==> src/rtl/tile_sched_pkg.sv <==
// Shared types and constants for the layer tile scheduler.
package tile_sched_pkg;

  localparam int unsigned CMD_W     = 16;
  localparam int unsigned ROW_ACC_W = 9;

  localparam logic [1:0] LT_PW  = 2'd0;
  localparam logic [1:0] LT_DW  = 2'd1;
  localparam logic [1:0] LT_STD = 2'd2;
  localparam logic [1:0] LT_LIN = 2'd3;

  typedef enum logic [1:0] {
    IDLE  = 2'd0,
    ISSUE = 2'd1,
    WAIT  = 2'd2,
    DONE  = 2'd3
  } sched_state_e;

  typedef struct packed {
    logic [CMD_W-1:0] row_start;
    logic [CMD_W-1:0] rows;
    logic [CMD_W-1:0] out_row_start;
    logic [CMD_W-1:0] d_start;
    logic [CMD_W-1:0] d_len;
    logic [CMD_W-1:0] k_start;
    logic [CMD_W-1:0] k_len;
    logic             first_d;
    logic             last_d;
  } tile_cmd_t;

endpackage

==> src/rtl/tile_loop_cnt.sv <==
// One tile loop level: index, start accumulator, clamped length and wrap carry.
module tile_loop_cnt #(
  parameter int unsigned IDX_W = 7,
  parameter int unsigned ACC_W = 11
) (
  input  logic             clk,
  input  logic             rst_n,
  input  logic             i_clear,
  input  logic             i_step,
  input  logic [IDX_W-1:0] i_num,
  input  logic [ACC_W-1:0] i_inc,
  input  logic [ACC_W-1:0] i_tile,
  input  logic [ACC_W-1:0] i_total,
  output logic [ACC_W-1:0] o_start,
  output logic [ACC_W-1:0] o_len,
  output logic             o_first,
  output logic             o_last,
  output logic             o_carry_c
);

  logic [IDX_W-1:0] r_idx;
  logic [ACC_W-1:0] r_start;
  logic [ACC_W-1:0] r_len;
  logic             r_first;
  logic             r_last;
  logic [ACC_W-1:0] w_next_start;

  // Tile length clipped at the end of the dimension; compare one bit wider.
  function automatic logic [ACC_W-1:0] f_len(input logic [ACC_W-1:0] s,
                                             input logic [ACC_W-1:0] t,
                                             input logic [ACC_W-1:0] tot);
    logic [ACC_W:0] v_end;
    v_end = {1'b0, s} + {1'b0, t};
    f_len = (v_end <= {1'b0, tot}) ? t : (tot - s);
  endfunction

  assign w_next_start = r_start + i_inc;

  always_ff @(posedge clk or negedge rst_n) begin
    if (!rst_n) begin
      r_idx   <= '0;
      r_start <= '0;
      r_len   <= '0;
      r_first <= 1'b0;
      r_last  <= 1'b0;
    end else if (i_clear || (i_step && r_last)) begin
      r_idx   <= '0;
      r_start <= '0;
      r_len   <= f_len('0, i_tile, i_total);
      r_first <= 1'b1;
      r_last  <= (i_num == IDX_W'(1));
    end else if (i_step) begin
      r_idx   <= r_idx + IDX_W'(1);
      r_start <= w_next_start;
      r_len   <= f_len(w_next_start, i_tile, i_total);
      r_first <= 1'b0;
      r_last  <= ((r_idx + IDX_W'(1)) == (i_num - IDX_W'(1)));
    end
  end

  assign o_start   = r_start;
  assign o_len     = r_len;
  assign o_first   = r_first;
  assign o_last    = r_last;
  assign o_carry_c = i_step && r_last;

endmodule

==> src/rtl/tile_scheduler.sv <==
// Walks K (outer), row (middle) and D (inner) tiles of one layer and issues
// one tile command per step, waiting for each tile's completion.
module tile_scheduler
  import tile_sched_pkg::*;
#(
  parameter int unsigned CNT_W = 7,
  parameter int unsigned CH_W  = 11
) (
  input  logic             clk,
  input  logic             rst_n,
  input  logic             start_i,
  input  logic             abort_i,
  input  logic [1:0]       layer_type_i,
  input  logic [1:0]       stride_i,
  input  logic [CNT_W-1:0] padded_R_i,
  input  logic [CH_W-1:0]  in_D_i,
  input  logic [CH_W-1:0]  out_K_i,
  input  logic [CNT_W-1:0] tile_R_i,
  input  logic [CNT_W-1:0] out_tile_R_i,
  input  logic [CNT_W-1:0] tile_D_i,
  input  logic [CNT_W-1:0] tile_K_i,
  input  logic [CNT_W-1:0] num_tiles_R_i,
  input  logic [CNT_W-1:0] num_tiles_D_i,
  input  logic [CNT_W-1:0] num_tiles_K_i,
  output logic             cmd_valid_o,
  input  logic             cmd_ready_i,
  output logic [CNT_W-1:0] cmd_row_start_o,
  output logic [CNT_W-1:0] cmd_rows_o,
  output logic [CNT_W-1:0] cmd_out_row_start_o,
  output logic [CH_W-1:0]  cmd_d_start_o,
  output logic [CH_W-1:0]  cmd_d_len_o,
  output logic [CH_W-1:0]  cmd_k_start_o,
  output logic [CH_W-1:0]  cmd_k_len_o,
  output logic             cmd_first_d_o,
  output logic             cmd_last_d_o,
  input  logic             tile_done_i,
  output logic             busy_o,
  output logic             layer_done_o
);

  sched_state_e r_state, w_next;
  logic r_valid, r_busy, r_done;
  logic w_clear, w_step;

  logic [1:0]       r_layer_type, r_stride;
  logic [CNT_W-1:0] r_padded_r, r_tile_r, r_out_tile_r, r_tile_d, r_tile_k;
  logic [CNT_W-1:0] r_num_r, r_num_d, r_num_k;
  logic [CH_W-1:0]  r_in_d, r_out_k;
  logic [CNT_W-1:0] r_out_row;

  // In IDLE the loops are cleared from the live inputs being latched.
  logic             w_sel_in;
  logic [1:0]       w_layer_type, w_stride;
  logic [CNT_W-1:0] w_padded_r, w_tile_r, w_out_tile_r, w_tile_d, w_tile_k;
  logic [CNT_W-1:0] w_num_r, w_num_d, w_num_k, w_num_d_eff;
  logic [CH_W-1:0]  w_in_d, w_out_k;
  logic             w_any_zero;

  assign w_sel_in     = (r_state == IDLE);
  assign w_layer_type = w_sel_in ? layer_type_i  : r_layer_type;
  assign w_stride     = w_sel_in ? stride_i      : r_stride;
  assign w_padded_r   = w_sel_in ? padded_R_i    : r_padded_r;
  assign w_tile_r     = w_sel_in ? tile_R_i      : r_tile_r;
  assign w_out_tile_r = w_sel_in ? out_tile_R_i  : r_out_tile_r;
  assign w_tile_d     = w_sel_in ? tile_D_i      : r_tile_d;
  assign w_tile_k     = w_sel_in ? tile_K_i      : r_tile_k;
  assign w_num_r      = w_sel_in ? num_tiles_R_i : r_num_r;
  assign w_num_d      = w_sel_in ? num_tiles_D_i : r_num_d;
  assign w_num_k      = w_sel_in ? num_tiles_K_i : r_num_k;
  assign w_in_d       = w_sel_in ? in_D_i        : r_in_d;
  assign w_out_k      = w_sel_in ? out_K_i       : r_out_k;
  assign w_num_d_eff  = (w_layer_type == LT_DW) ? CNT_W'(1) : w_num_d;
  assign w_any_zero   = (num_tiles_R_i == '0) || (num_tiles_D_i == '0) ||
                        (num_tiles_K_i == '0);

  // Row step out_tile_R*stride built from shift/add.
  logic [ROW_ACC_W-1:0] w_otr_x, w_row_inc;
  assign w_otr_x = ROW_ACC_W'(w_out_tile_r);
  always_comb begin
    w_row_inc = '0;
    unique case (w_stride)
      2'd1:    w_row_inc = w_otr_x;
      2'd2:    w_row_inc = w_otr_x << 1;
      2'd3:    w_row_inc = w_otr_x + (w_otr_x << 1);
      default: w_row_inc = '0;
    endcase
  end

  logic [ROW_ACC_W-1:0] w_r_start, w_r_len;
  logic [CH_W-1:0]      w_d_start, w_d_len, w_k_start, w_k_len;
  logic w_d_first, w_d_last, w_d_carry;
  logic w_r_first, w_r_last, w_r_carry;
  logic w_k_first, w_k_last, w_k_carry;
  logic w_unused;
  assign w_unused = w_r_first ^ w_k_first ^ w_k_carry;

  tile_loop_cnt #(.IDX_W(CNT_W), .ACC_W(CH_W)) u_loop_d (
    .clk(clk), .rst_n(rst_n), .i_clear(w_clear), .i_step(w_step),
    .i_num(w_num_d_eff), .i_inc(CH_W'(w_tile_d)), .i_tile(CH_W'(w_tile_d)),
    .i_total(w_in_d), .o_start(w_d_start), .o_len(w_d_len),
    .o_first(w_d_first), .o_last(w_d_last), .o_carry_c(w_d_carry)
  );

  tile_loop_cnt #(.IDX_W(CNT_W), .ACC_W(ROW_ACC_W)) u_loop_r (
    .clk(clk), .rst_n(rst_n), .i_clear(w_clear), .i_step(w_d_carry),
    .i_num(w_num_r), .i_inc(w_row_inc), .i_tile(ROW_ACC_W'(w_tile_r)),
    .i_total(ROW_ACC_W'(w_padded_r)), .o_start(w_r_start), .o_len(w_r_len),
    .o_first(w_r_first), .o_last(w_r_last), .o_carry_c(w_r_carry)
  );

  tile_loop_cnt #(.IDX_W(CNT_W), .ACC_W(CH_W)) u_loop_k (
    .clk(clk), .rst_n(rst_n), .i_clear(w_clear), .i_step(w_r_carry),
    .i_num(w_num_k), .i_inc(CH_W'(w_tile_k)), .i_tile(CH_W'(w_tile_k)),
    .i_total(w_out_k), .o_start(w_k_start), .o_len(w_k_len),
    .o_first(w_k_first), .o_last(w_k_last), .o_carry_c(w_k_carry)
  );

  always_comb begin
    w_next  = r_state;
    w_clear = 1'b0;
    w_step  = 1'b0;
    unique case (r_state)
      IDLE: begin
        if (start_i) begin
          w_clear = 1'b1;
          w_next  = w_any_zero ? DONE : ISSUE;
        end
      end
      ISSUE: begin
        if (abort_i)          w_next = IDLE;
        else if (cmd_ready_i) w_next = WAIT;
      end
      WAIT: begin
        if (abort_i) begin
          w_next = IDLE;
        end else if (tile_done_i) begin
          w_step = 1'b1;
          w_next = (w_d_last && w_r_last && w_k_last) ? DONE : ISSUE;
        end
      end
      DONE:    w_next = IDLE;
      default: w_next = IDLE;
    endcase
  end

  always_ff @(posedge clk or negedge rst_n) begin
    if (!rst_n) begin
      r_state <= IDLE;
      r_valid <= 1'b0;
      r_busy  <= 1'b0;
      r_done  <= 1'b0;
    end else begin
      r_state <= w_next;
      r_valid <= (w_next == ISSUE);
      r_busy  <= (w_next != IDLE);
      r_done  <= (w_next == DONE);
    end
  end

  // Layer parameter latch and output-row accumulator.
  always_ff @(posedge clk or negedge rst_n) begin
    if (!rst_n) begin
      r_layer_type <= '0; r_stride  <= '0; r_padded_r <= '0;
      r_tile_r     <= '0; r_out_tile_r <= '0; r_tile_d <= '0;
      r_tile_k     <= '0; r_num_r   <= '0; r_num_d    <= '0;
      r_num_k      <= '0; r_in_d    <= '0; r_out_k    <= '0;
      r_out_row    <= '0;
    end else begin
      if (w_clear) begin
        r_layer_type <= layer_type_i;  r_stride     <= stride_i;
        r_padded_r   <= padded_R_i;    r_tile_r     <= tile_R_i;
        r_out_tile_r <= out_tile_R_i;  r_tile_d     <= tile_D_i;
        r_tile_k     <= tile_K_i;      r_num_r      <= num_tiles_R_i;
        r_num_d      <= num_tiles_D_i; r_num_k      <= num_tiles_K_i;
        r_in_d       <= in_D_i;        r_out_k      <= out_K_i;
        r_out_row    <= '0;
      end else if (w_d_carry) begin
        r_out_row <= w_r_last ? '0 : (r_out_row + r_out_tile_r);
      end
    end
  end

  tile_cmd_t w_cmd;
  always_comb begin
    w_cmd               = '0;
    w_cmd.row_start     = CMD_W'(w_r_start);
    w_cmd.rows          = CMD_W'(w_r_len);
    w_cmd.out_row_start = CMD_W'(r_out_row);
    w_cmd.k_start       = CMD_W'(w_k_start);
    w_cmd.k_len         = CMD_W'(w_k_len);
    w_cmd.d_start       = CMD_W'(w_d_start);
    w_cmd.d_len         = CMD_W'(w_d_len);
    w_cmd.first_d       = w_d_first;
    w_cmd.last_d        = w_d_last;
    // Depthwise: each output channel sees only its own input channel.
    if (r_layer_type == LT_DW) begin
      w_cmd.d_start = CMD_W'(w_k_start);
      w_cmd.d_len   = CMD_W'(w_k_len);
      w_cmd.first_d = 1'b1;
      w_cmd.last_d  = 1'b1;
    end
  end

  assign cmd_valid_o         = r_valid;
  assign busy_o              = r_busy;
  assign layer_done_o        = r_done;
  assign cmd_row_start_o     = CNT_W'(w_cmd.row_start);
  assign cmd_rows_o          = CNT_W'(w_cmd.rows);
  assign cmd_out_row_start_o = CNT_W'(w_cmd.out_row_start);
  assign cmd_d_start_o       = CH_W'(w_cmd.d_start);
  assign cmd_d_len_o         = CH_W'(w_cmd.d_len);
  assign cmd_k_start_o       = CH_W'(w_cmd.k_start);
  assign cmd_k_len_o         = CH_W'(w_cmd.k_len);
  assign cmd_first_d_o       = w_cmd.first_d;
  assign cmd_last_d_o        = w_cmd.last_d;

endmodule

==> config.mk <==
export PLATFORM = ihp-sg13g2
export DESIGN_NAME = tile_scheduler
export DESIGN_NICKNAME = d
export VERILOG_FILES = /design/src/rtl/tile_sched_pkg.sv /design/src/rtl/tile_loop_cnt.sv /design/src/rtl/tile_scheduler.sv
export SDC_FILE = /design/constraint.sdc
export NUM_CORES = 1
export LEC_CHECK = 0
export BUFFER_PORTS_ARGS = -buffer_cell sg13g2_buf_2
export CORE_MARGIN = 20
export CORE_UTILIZATION = 45
export CTS_CLUSTER_SIZE = 4
export DETAILED_ROUTE_END_ITERATION = 8
export GPL_TIMING_DRIVEN = 0
export PLACE_DENSITY_LB_ADDON = 0.08
export SLEW_MARGIN = 20
export SYNTH_ARGS = -nofsm -noshare
export SYNTH_HDL_FRONTEND = slang
export SYNTH_SLANG_ARGS = --single-unit
==> constraint.sdc <==
create_clock -name clk -period 4.7 [get_ports clk]
set_input_delay 1.41 -clock clk [delete_from_list [all_inputs] [get_ports clk]]
set_output_delay 1.41 -clock clk [all_outputs]
set_load 0.01 [all_outputs]
# After elaboration in Yosys (flattened, before gate mapping)
# Index checks and enable logic that the tools add are counted.
[classes] addsub=17 n_mux=64 n_eq_ne=16 order_cmp=6 n_reduce_logical=19
[op_table] operator="two-way mux 11 bit" count=14
[op_table] operator="two-way mux 7 bit" count=22
[op_table] operator="two-way mux 27 bit" count=1
[op_table] operator="case mux 9 bit (3 select lines)" count=1
[op_table] operator="adder 11 x 7 -> 12 bit" count=2
[op_table] operator="less-or-equal comparator 12 x 11 -> 1 bit" count=2
[op_table] operator="adder 11 x 7 -> 11 bit" count=2
[op_table] operator="less-or-equal comparator 7 x 11 -> 1 bit" count=2
[op_table] operator="subtractor 11 bit" count=2
[op_table] operator="adder 7 x 1 -> 7 bit (second input constant)" count=3
[op_table] operator="equality test 7 x 1 -> 1 bit (second input constant)" count=3
[op_table] operator="equality test 7 bit" count=3
[op_table] operator="logical NOT 7 bit" count=3
[op_table] operator="subtractor 7 x 1 -> 7 bit (second input constant)" count=3
[op_table] operator="two-way mux 2 bit" count=10
[op_table] operator="two-way mux 9 bit" count=2
[op_table] operator="two-way mux 1 bit" count=13
[op_table] operator="adder 9 x 7 -> 10 bit" count=1
[op_table] operator="equality test 2 x 1 -> 1 bit (second input constant)" count=5
[op_table] operator="equality test 2 bit (second input constant)" count=5
[op_table] operator="less-or-equal comparator 10 x 7 -> 1 bit" count=1
[op_table] operator="nonzero test 2 bit" count=5
[op_table] operator="adder 7 x 8 -> 9 bit" count=1
[op_table] operator="adder 9 bit" count=1
[op_table] operator="7 further kinds" count=15
[word_totals] reg_bits=179 wordCells=152 inputBits=88

# Logic depth before layout (Yosys ltp)
# Gate-level depths: netlist of the first run.
[logic_depth] depth_word=10 depth_mapped=25 mapped_depth_nobuf=16

# By module
# A second synthesis of the first run with hierarchy kept.
[unflattened] cells_unflattened=2146 area_unflattened_um2=29954.3
[by_module_without_submodules] module="tile_loop_cnt (u_loop_d ...)" area_each_um2=7229.4 cells_each=592 instances=2
[by_module_without_submodules] module="tile_scheduler" area_each_um2=9817.2 cells_each=497 instances=1
[by_module_without_submodules] module="tile_loop_cnt (u_loop_r)" area_each_um2=5678.2 cells_each=465 instances=1

# Least setup slack after synthesis of the first run
# OpenSTA, ideal clock, no wires.
[synth_timing] path_type="input port to flip-flop" from="in out_tile_R_i[0]" to="reg u_loop_r.r_len[3], in the netlist u_loop_r.o_len[3]" arrival_ps=3807 stages=23 slack_ps=755 path_buffers=7 cell_sequence="buf_1 > nand2_1 > mux2_2 > buf_2 > and4_1 > or4_1 > buf_2 > a22oi_1 > buf_4 > nor2b_1 > a221oi_1 > xnor2_1 > buf_8 > xor2_1 > nand4_1 > nor2b_2 > nand4_1 > a22oi_1 > buf_4 > nor2_2 > buf_8 > mux2_1 > a221oi_1"
[synth_between] elab_chain_cells=9
[synth_rtl] element="start: declaration" line_no="tile_scheduler.sv:19" source="input logic [CNT_W-1:0] out_tile_R_i,"
[synth_rtl] element="two-way mux 7 bit (*)" line_no="tile_scheduler.sv:64" source="assign w_out_tile_r = w_sel_in ? out_tile_R_i : r_out_tile_r;"
[synth_rtl] element="adder 7 x 8 -> 9 bit" line_no="tile_scheduler.sv:84" source="2'd3: w_row_inc = w_otr_x + (w_otr_x << 1);"
[synth_rtl] element="case mux 9 bit (3 select lines) (*)" line_no="tile_scheduler.sv:81" source="unique case (w_stride)"
[synth_rtl] element="adder 9 bit (*)" line_no="tile_loop_cnt.sv:37" source="assign w_next_start = r_start + i_inc;"
[synth_rtl] element="adder 9 x 7 -> 10 bit" line_no="tile_loop_cnt.sv:33" source="v_end = {1'b0, s} + {1'b0, t};"
[synth_rtl] element="less-or-equal comparator 10 x 7 -> 1 bit" line_no="tile_loop_cnt.sv:34" source="f_len = (v_end <= {1'b0, tot}) ? t : (tot - s);"
[synth_rtl] element="two-way mux 7 bit (*)" line_no="tile_loop_cnt.sv:34"
[synth_rtl] element="two-way mux 7 bit (*)" line_no="tile_loop_cnt.sv:52" source="end else if (i_step) begin"
[synth_rtl] element="two-way mux 7 bit (*)" line_no="tile_loop_cnt.sv:46" source="end else if (i_clear || (i_step && r_last)) begin"
[synth_rtl] element="end signal: assignment" line_no="tile_loop_cnt.sv:49" source="r_len <= f_len('0, i_tile, i_total);"
[synth_rtl] element="end signal: assignment" line_no="tile_loop_cnt.sv:55" source="r_len <= f_len(w_next_start, i_tile, i_total);"
[synth_rtl] element="end: declaration" line_no="tile_loop_cnt.sv:23" source="logic [ACC_W-1:0] r_len;"
# Mark *: on every way between the ends. The rest lies on a longest branch, timed or not. The select of a mux whose other input is x is not followed.
# A chain may end at the register's enable or synchronous reset.

# Worst setup path after layout of the first run
[layout_timing] from="reg r_state[1]" to="reg u_loop_k.r_len[4], in the netlist u_loop_k.o_len[4]"
[layout_between] elab_chain_cells=8
[layout_rtl] element="start: declaration" line_no="tile_scheduler.sv:41" source="sched_state_e r_state, w_next;"
[layout_rtl] element="start signal: assignment" line_no="tile_scheduler.sv:153" source="r_state <= w_next;"
[layout_rtl] element="logical NOT 2 bit" line_no="tile_scheduler.sv:59, tile_scheduler.sv:122"
[layout_rtl] element="two-way mux 7 bit" line_no="tile_scheduler.sv:66" source="assign w_tile_k = w_sel_in ? tile_K_i : r_tile_k;"
[layout_rtl] element="adder 11 x 7 -> 11 bit" line_no="tile_loop_cnt.sv:37"
[layout_rtl] element="adder 11 x 7 -> 12 bit" line_no="tile_loop_cnt.sv:33"
[layout_rtl] element="less-or-equal comparator 12 x 11 -> 1 bit" line_no="tile_loop_cnt.sv:34"
[layout_rtl] element="two-way mux 11 bit" line_no="tile_loop_cnt.sv:34"
[layout_rtl] element="two-way mux 11 bit" line_no="tile_loop_cnt.sv:52"
[layout_rtl] element="two-way mux 11 bit" line_no="tile_loop_cnt.sv:46"
[layout_rtl] element="end signal: assignment" line_no="tile_loop_cnt.sv:49"
[layout_rtl] element="end signal: assignment" line_no="tile_loop_cnt.sv:55"
[layout_rtl] element="end: declaration" line_no="tile_loop_cnt.sv:23"
# Several ways; a longest one is shown, not always the timed one. The select of a mux whose other input is x is not followed.

==> impl_metrics.env, run 1 <==
export IMPL_syn_nets=2321
export IMPL_tightest_slew_ns=0.4063
export IMPL_root_buffer="buf_8"
export IMPL_power_total_mw=9.172
export IMPL_cap_violations=0
export IMPL_critPathMaxFanout=8
export IMPL_drive_gt1_share_pct=14.57
export IMPL_fin_cells=2580
export IMPL_grt_first_pass_wirelength_um=127500
export IMPL_synth_top_area_share_pct=28.95
export IMPL_max_stage_delay_ns=0.22
export IMPL_ys_warnings_count=1
export IMPL_yosys_cell_types_count=42
export IMPL_crit_top_cell="buf_4"
export IMPL_die_h_um=299.4
export IMPL_drt_iter0_drc=1280
export IMPL_worstPathRequired_ns=4.96
export IMPL_p_leak_nw=2149
export IMPL_cp_slowest_cell="dfrbpq_1"
export IMPL_rows=67
export IMPL_clk_latency_ns=0.39
export IMPL_ant_nets=0
export IMPL_ys_ff_latch=179
export IMPL_drc_errors=0
export IMPL_nets=2657
export IMPL_die_area_um2=89660
export IMPL_yosysMostFrequentCell="nand2_1"
export IMPL_cts_sinks=179
export IMPL_place_congestion=0.5304
export IMPL_synth_area_um2=30290
export IMPL_critPathBufInv=25
export IMPL_relSlewSlack_pct=83.80
export IMPL_critPathArrivalTime_ns=4.74
export IMPL_status="finished, violations left"
export IMPL_startpoint_type="register"
export IMPL_violations="max-fanout violations"
export IMPL_yosys_most_used_dff="dfrbpq_1"
export IMPL_antenna_found_initial=0
export IMPL_grt_pass1_vias=16930
export IMPL_syn_avg_cell_area_um2=13.56
export IMPL_fanout_violations=1
export IMPL_area_growth_pct=13.78
export IMPL_die_w_um=299.4
export IMPL_grt_usage_pct=12.61
export IMPL_yosysSeqAreaShare_pct=28.95
export IMPL_final_hold_viol_count=0
export IMPL_wl_um=87660
export IMPL_slew_violations=0
export IMPL_finalClockSkew_ns=0.01129
export IMPL_place_hpwl_um=71150
export IMPL_post_route_min_period_ns=4.474
export IMPL_rsz0062_at_grt="false"
export IMPL_wl_per_cell_um=33.98
export IMPL_p_per_area_nw_per_um2=266.1
export IMPL_vdd_ir_drop_max_uv=6023
export IMPL_fmax_mhz=223.5
export IMPL_start_util_pct=46.14
export IMPL_setup_viol=0
export IMPL_vias=17310
export IMPL_portBuffers=146
export IMPL_synth_commonest_cells="nand2_1, o21ai_1, buf_1"
export IMPL_yosys_area_top_type="dfrbpq_1"
export IMPL_overflow=0
export IMPL_coreArea_um2=65650
export IMPL_synthTopCellsByArea="dfrbpq_1, mux2_1, xnor2_1"
export IMPL_ctsHtreeMaxLevel=5
export IMPL_numCtsBuffers=49
export IMPL_place_inst=2518
export IMPL_clk_path_buf_depth=3
export IMPL_post_place_ws_ns=-2.701
export IMPL_antennaDiodeCount=0
export IMPL_tap_cells=0
export IMPL_postCtsHoldBufs=0
export IMPL_grt_max_degree=17
export IMPL_hold_path_class="register to register"
export IMPL_crit_family="buffers and inverters"
export IMPL_fin_ws_ns=0.2259
export IMPL_worstSetupPathType="register to register"
export IMPL_cp_end_kind="register"
export IMPL_dr_pass1_iters=4
export IMPL_cts_tree="done"
export IMPL_viasPerCell=6.709
export IMPL_post_route_period_util_pct=95.19
export IMPL_ioPinCount=158
export IMPL_clk_pin_slew_worst_paths_ns=0.03
export IMPL_synth_cells=2233
## cell families after synthesis
| family | Yosys count | synth area share [%] |
|---|---|---|
| mux | 181 | 11.16 |
| xor+xnor | 174 | 8.339 |
| flops | 179 | 28.95 |
| buf+inv | 379 | 11.55 |
| compound gates | 546 | 18.25 |
| simple gates | 774 | 21.75 |
## routing by layer
layer   wire length [µm]  GRT usage [%]
Metal3             40100          20.61
Metal5               390         0.1685
Metal2             41740          29.96
Metal4              5426         0.7036
## layout by cell type, fill, tap and decap left out, drive strengths merged, types with 5 or more instances in the layout
master and count:
a21o 48, a21oi 161, a221oi 46, a22oi 61
and2 63, and3 5, buf 622, dfrbpq 179
inv 104, mux2 178, nand2 240, nand2b 28
nand3 79, nand3b 15, nand4 17, nor2 160
nor2b 32, nor3 70, nor4 23, o21ai 230
or2 22, or3 11, or4 6, xnor2 144
xor2 30
## layout make-up
type / count / area [µm²]
Clock inverter: 13 / 70.76
Multi-Input combinational cell: 1675 / 18050
Fill cell: 3884 / 31180
Clock buffer: 49 / 1504
Timing Repair Buffer: 286 / 2555
Inverter: 91 / 500.8
Sequential cell: 179 / 8769
Buffer: 287 / 3016
## metrics by stage
stage / hold WS [ns] / setup TNS (ns) / util (%) / instance area, µm²
6_report: 0.2920 / 0 / 52.50 / 34460
2_1_floorplan: 0.2624 / 0 / - / 30290
3_3_place_gp: 0.2735 / 0 / 48.16 / 31610
5_1_grt: 0.2976 / 0 / 52.50 / 34460
4_1_cts: 0.2908 / 0 / 52.41 / 34400
3_5_place_dp: 0.2828 / -291.41 / 49.70 / 32620
## flip-flops by register name (all words and copies together) (netlist names), 9 cells and up
name	flops
r_in_d	11
r_out_k	11
u_loop_d.o_len	11
u_loop_d.o_start	11
u_loop_k.o_len	11
u_loop_k.o_start	11
u_loop_r.o_start	9
## where the power goes
part           internal, mW  total [mW]  switching (mW)
Clock                  1.02        1.58           0.557
Sequential             2.61        2.78           0.172
Combinational          2.11        4.81            2.70
Total                  5.75        9.17            3.42
## worst paths after layout
| check | from | end | slack [ns] | cells after the start |
|---|---|---|---|---|
| setup / recovery | r_state[1] | u_loop_k.o_len[4] | 0.23 | 34 |
| hold / removal | u_loop_d.o_len[7] | u_loop_d.o_len[7] | 0.29 | 2 |
| setup reg to reg | r_state[1] | u_loop_k.o_len[4] | 0.23 | 34 |
| hold reg to reg | u_loop_d.o_len[7] | u_loop_d.o_len[7] | 0.29 | 2 |
| max in group asynchronous | rst_n | r_padded_r[0] | 2.40 | 5 |
| min in group asynchronous | rst_n | u_loop_d.o_start[8] | 1.64 | 3 |
## worst min-delay path: cells and delay by family, from the launching register on
| kind | cells | cell delay (ns) |
|---|---|---|
| AOI/OAI and AO/OA | 1 | 0.04 |
| DFF | 1 | 0.18 |
| and+or+nand+nor | 1 | 0.04 |
## repair_timing
item	CTS	global route
endpoints found under the setup margin	179	107
pin swaps	1	0
setup buffers	1	0
resized for setup	61	9
No activity file was read; power rests on OpenSTA's default activity.
==> inputs of run 2 (changes only) <==
Settings changed: BUFFER_PORTS_ARGS -buffer_cell sg13g2_buf_2 to -buffer_cell sg13g2_buf_1.
==> run 2 against run 1 <==
Sequential share of layout area grew 0.22 points. The flow still finishes with violations (max-fanout violations). Combinational power shrank 0.8%. Hold slack lost 0.0083 ns. Clock skew shrank 0.0022 ns. Non-clock buffer count shrank 1. Largest power group unchanged. Critical path depth shrank 6. Critical endpoint is now u_loop_d.r_idx[6]. Count of clock-buffer cells in the layout is the same. Final area shrank 0.86%. Power shrank 0.32%. Routed wire length is essentially flat. Sequential power is essentially flat. Die area is the same.
==> impl_metrics.env, run 2 (same netlist as run 1, synthesis figures left out) <==
export IMPL_drc_errors=0
export IMPL_root_buffer="buf_8"
export IMPL_critPathMaxFanout=8
export IMPL_crit_top_cell="buf_2"
export IMPL_cp_end_kind="register"
export IMPL_clk_latency_ns=0.39
export IMPL_coreArea_um2=65650
export IMPL_fmax_mhz=227.0
export IMPL_post_route_period_util_pct=93.72
export IMPL_numCtsBuffers=49
export IMPL_post_route_min_period_ns=4.405
export IMPL_grt_first_pass_wirelength_um=128300
export IMPL_tightest_slew_ns=0.4482
export IMPL_use_metal3_pct=21.20
export IMPL_p_per_area_nw_per_um2=267.6
export IMPL_portBuffers=146
export IMPL_grt_use_metal2_pct=29.73
export IMPL_status="finished, violations left"
export IMPL_p_leak_nw=2152
export IMPL_antenna_found_initial=0
export IMPL_overflow=0
export IMPL_critPathBufInv=22
export IMPL_hold_path_class="register to register"
export IMPL_cts_tree="done"
export IMPL_setup_viol=0
export IMPL_postLayoutCellArea_um2=34170
export IMPL_die_w_um=299.4
export IMPL_grt_max_degree=17
export IMPL_ant_nets=0
export IMPL_gr_max_usage_layer="Metal2"
export IMPL_place_hpwl_um=71440
export IMPL_nets=2656
export IMPL_ctsHtreeMaxLevel=5
export IMPL_place_congestion=0.5324
export IMPL_slew_violations=0
export IMPL_layout_common_cells="buf_1, nand2_1, o21ai_1"
export IMPL_cp_slowest_cell="buf_1"
export IMPL_clk_pin_slew_worst_paths_ns=0.03
export IMPL_fin_ws_ns=0.2950
export IMPL_multiInputGateArea_um2=18040
export IMPL_hold_ws_ns=0.2837
export IMPL_rsz0062_at_grt="false"
export IMPL_wl_per_cell_um=34.01
export IMPL_grt_usage_pct=12.71
export IMPL_clk_path_buf_depth=3
export IMPL_finalClockSkew_ns=0.009062
export IMPL_critPathArrivalTime_ns=4.65
export IMPL_grt_pass1_vias=16870
export IMPL_final_seq_area_um2=8769
export IMPL_cap_violations=0
export IMPL_wl_um=87720
export IMPL_die_area_um2=89660
export IMPL_vias=17220
export IMPL_startpoint_type="register"
export IMPL_max_stage_delay_ns=0.21
export IMPL_start_util_pct=46.14
export IMPL_antennaDiodeCount=0
export IMPL_cts_sinks=179
export IMPL_rows=67
export IMPL_worstSetupPathType="register to register"
export IMPL_power_total_mw=9.142
export IMPL_metal4_usage_pct=0.8280
export IMPL_crit_family="buffers and inverters"
export IMPL_final_hold_viol_count=0
export IMPL_drt_iter0_drc=1186
export IMPL_drive_gt1_share_pct=8.879
export IMPL_mostFrequentLayoutCell="buf_1"
export IMPL_placed_area_um2=32350
export IMPL_tap_cells=0
export IMPL_dr_pass1_iters=5
export IMPL_ioPinCount=158
export IMPL_nFillCells=3905
export IMPL_worstPathRequired_ns=4.94
export IMPL_post_place_ws_ns=-2.771
export IMPL_cp_startpoint="r_state[1]"
export IMPL_relSlewSlack_pct=82.12
export IMPL_vdd_ir_drop_max_uv=7065
export IMPL_hp_start="r_num_r[6]"
export IMPL_die_h_um=299.4
export IMPL_area_growth_pct=12.80
export IMPL_rr_startpoint="r_state[1]"
export IMPL_violations="max-fanout violations"
export IMPL_viasPerCell=6.676
export IMPL_final_util_pct=52.05
export IMPL_fanout_violations=1
-- run 2: timing repair --
action,in CTS,in global routing
hold buffers,0,0
setup buffers,1,0
setup endpoints to repair,179,118
cloned,0,0
resized for setup,53,12
pin swaps,1,0
-- run 2: layout make-up --
| class | instances | share of cell area [%] |
|---|---|---|
| plain buffers | 287 | 8.784 |
| clock buffers | 49 | 4.403 |
| clock inverters | 13 | 0.2071 |
| inverters | 91 | 1.466 |
| multi-input cells | 1675 | 52.81 |
| flip-flops and latches | 179 | 25.67 |
| repair buffers | 285 | 6.660 |
-- run 2: final timing paths --
check | to | depth (start not counted) | slack, ns
max in group asynchronous | r_num_d[1] | 6 | 2.15
min reg2reg | r_num_r[6] | 2 | 0.28
max | u_loop_d.r_idx[6] | 28 | 0.30
max reg2reg | u_loop_d.r_idx[6] | 28 | 0.30
min | r_num_r[6] | 2 | 0.28
min in group asynchronous | u_loop_d.o_start[6] | 3 | 1.79
-- run 2: metal layers --
metal   part of all wire, %  wire length [µm]
Metal3                   46             40740
Metal2                   48             41800
Metal5                0.093                82
Metal4                  5.8              5095
-- run 2: tightest hold or removal path: cells and delay by family, from the launching register on --
family          cells  cell delay [ns]
compound gates      1             0.04
flops               1             0.18
simple gates        1             0.04
-- run 2: per-stage QoR --
step           setup TNS (ns)  cells
5_1_grt                     0   2579
4_1_cts                     0   2579
3_5_place_dp          -230.60   2517
3_3_place_gp          -280.42   2379
2_1_floorplan               0   2233
6_report                    0   2579
-- run 2: power by group --
group          total (mW)  internal, mW  switching [mW]
sequential           2.78          2.61           0.170
clock                1.59          1.02           0.569
combinational        4.77          2.07            2.70
total                9.14          5.70            3.44
==> inputs of run 3 (changes only) <==
Settings changed: CORE_MARGIN 20 to default, MAX_ROUTING_LAYER from default to Metal4.
==> run 3 against run 2 <==
The run still ends with max-fanout violations unresolved. Hold slack better by 0.0029 ns. Die area decreased by 3.3%. Clock power about the same. Non-clock buffer count is 1 higher. Sequential share of layout area hardly changed. Largest power group unchanged. Core utilization down 0.66 points. Highest routed layer is now Metal4. Sequential cell count did not move.
==> impl_metrics.env, run 3 (same netlist as run 1, synthesis figures left out) <==
export IMPL_cts_sinks=179
export IMPL_antenna_found_initial=0
export IMPL_rows=68
export IMPL_worstPathRequired_ns=4.95
export IMPL_status="finished, violations left"
export IMPL_coreArea_um2=66500
export IMPL_mostFrequentLayoutCell="buf_1"
export IMPL_fanout_violations=1
export IMPL_overflow=0
export IMPL_ctsHtreeMaxLevel=5
export IMPL_die_w_um=294.4
export IMPL_vdd_ir_drop_max_uv=6720
export IMPL_post_route_period_util_pct=95.05
export IMPL_nets=2657
export IMPL_startpoint_type="register"
export IMPL_hold_path_depth=2
export IMPL_critPathMaxFanout=8
export IMPL_clkPwrFrac_pct=17.4
export IMPL_holdPathEnd="u_loop_d.o_len[9]"
export IMPL_fin_cells=2580
export IMPL_metal4_length_um=5297
export IMPL_power_total_mw=9.136
export IMPL_wl_per_cell_um=34.20
export IMPL_metal3_length_um=41340
export IMPL_hold_path_class="register to register"
export IMPL_setup_viol=0
export IMPL_layout_common_cells="buf_1, nand2_1, o21ai_1"
export IMPL_grt_pass1_vias=17030
export IMPL_p_comb_share_pct=52.2
export IMPL_post_route_min_period_ns=4.467
export IMPL_vias=17220
export IMPL_rr_startpoint="r_state[0]"
export IMPL_cp_end_kind="register"
export IMPL_place_inst=2518
export IMPL_reg2reg_slack_ns=0.23
export IMPL_clk_pin_slew_worst_paths_ns=0.03
export IMPL_postLayoutCellArea_um2=34170
export IMPL_drive_gt1_share_pct=8.837
export IMPL_critPathArrivalTime_ns=4.72
export IMPL_numCtsBuffers=49
export IMPL_fin_ws_ns=0.2326
export IMPL_relSlewSlack_pct=84.43
export IMPL_p_leak_nw=2199
export IMPL_worstSetupPathType="register to register"
export IMPL_violations="max-fanout violations"
export IMPL_area_growth_pct=12.82
export IMPL_max_stage_delay_ns=0.24
export IMPL_place_hpwl_um=71510
export IMPL_drc_errors=0
export IMPL_place_congestion=0.6244
export IMPL_rsz0062_at_grt="false"
export IMPL_fmax_mhz=223.8
export IMPL_drt_iter0_drc=1323
export IMPL_clk_latency_ns=0.39
export IMPL_reg2reg_depth=31
export IMPL_die_h_um=294.4
export IMPL_ant_nets=0
export IMPL_finalClockSkew_ns=0.01187
export IMPL_viasPerCell=6.674
export IMPL_postCtsHoldBufs=0
export IMPL_grt_max_degree=17
export IMPL_start_util_pct=45.55
export IMPL_antennaDiodeCount=0
export IMPL_wl_um=88230
export IMPL_drt_metal2_wl_um=41600
export IMPL_intPower_mw=5.698
export IMPL_tap_cells=0
export IMPL_p_sw_mw=3.436
export IMPL_cap_violations=0
export IMPL_maxUsedRoutingLayer="Metal4"
export IMPL_crit_top_cell="buf_4"
export IMPL_p_seq_share_pct=30.4
export IMPL_r2r_end="u_loop_k.o_last"
export IMPL_root_buffer="buf_8"
export IMPL_portBuffers=146
export IMPL_tightest_slew_ns=0.3903
export IMPL_grt_usage_pct=18.16
export IMPL_die_area_um2=86690
export IMPL_final_hold_viol_count=0
export IMPL_grt_first_pass_wirelength_um=128500
export IMPL_ioPinCount=158
export IMPL_cts_tree="done"
export IMPL_slew_violations=0
export IMPL_clk_path_buf_depth=3
export IMPL_post_place_ws_ns=-2.715
export IMPL_placed_area_um2=32360
export IMPL_p_per_area_nw_per_um2=267.4
export IMPL_cp_slowest_cell="mux2_2"
export IMPL_sw_frac_of_total_pct=37.61
export IMPL_dr_pass1_iters=5
export IMPL_hp_start="u_loop_d.o_len[9]"
run 3: power groups by stage:
| stage | clock, mW | sequential (mW) | combinational, mW |
|---|---|---|---|
| final | 1.59 | 2.78 | 4.77 |
| after global routing | 1.66 | 2.81 | 5.20 |
| after CTS | 1.59 | 2.78 | 4.70 |
| after detailed placement | 0 | 2.79 | 4.65 |
| after global placement | 0 | 2.82 | 4.43 |
| after floorplan | 0 | 2.75 | 3.44 |
run 3: layout make-up:
type / count / area (µm²)
Timing Repair Buffer: 286 / 2272
Buffer: 287 / 3019
Inverter: 91 / 500.8
Fill cell: 3994 / 32330
Multi-Input combinational cell: 1675 / 18040
Clock buffer: 49 / 1504
Sequential cell: 179 / 8769
Clock inverter: 13 / 70.76
run 3: through the flow:
step | TNS, ns | hold slack (ns) | utilization, %
2_1_floorplan | 0 | 0.2624 | -
3_3_place_gp | -277.89 | 0.2744 | 47.14
3_5_place_dp | -269.44 | 0.2777 | 48.66
4_1_cts | 0 | 0.2852 | 51.29
5_1_grt | 0 | 0.3011 | 51.39
6_report | 0 | 0.2866 | 51.39
run 3: timing repair:
item                                    in CTS  in global routing
endpoints found under the setup margin     179                112
setup buffers                                1                  0
gates resized for setup                     56                 10
pin swaps                                    1                  0
run 3: critical path, delay by kind of cell, from the launching register on:
kind,cells,cell delay [ns]
AO/OA/AOI/OAI,2,0.17
buffers and inverters,23,2.97
flip-flops,1,0.21
multiplexers,2,0.42
AND/OR/NAND/NOR,4,0.53
run 3: how the worst max path moves through the flow:
stage,startpoint,to,slack (ns),cells past startpoint
floorplan,out_tile_R_i[0],u_loop_r.o_len[3],0.76,23
detailed placement,r_state[1],u_loop_k.o_last,-2.71,31
global route,r_state[1],u_loop_d.o_start[2],0.03,29
global placement,rst_n,r_tile_k[4],-1.67,1
CTS,r_state[1],u_loop_k.o_last,0.0006,31
finish,r_state[0],u_loop_k.o_last,0.23,31
run 3: layer usage:
metal	GRT usage, %	vias to the layer above
Metal1	-	8422
Metal2	30.24	8167
Metal3	22.16	629
Metal4	1.079	0
Metal5	-	-
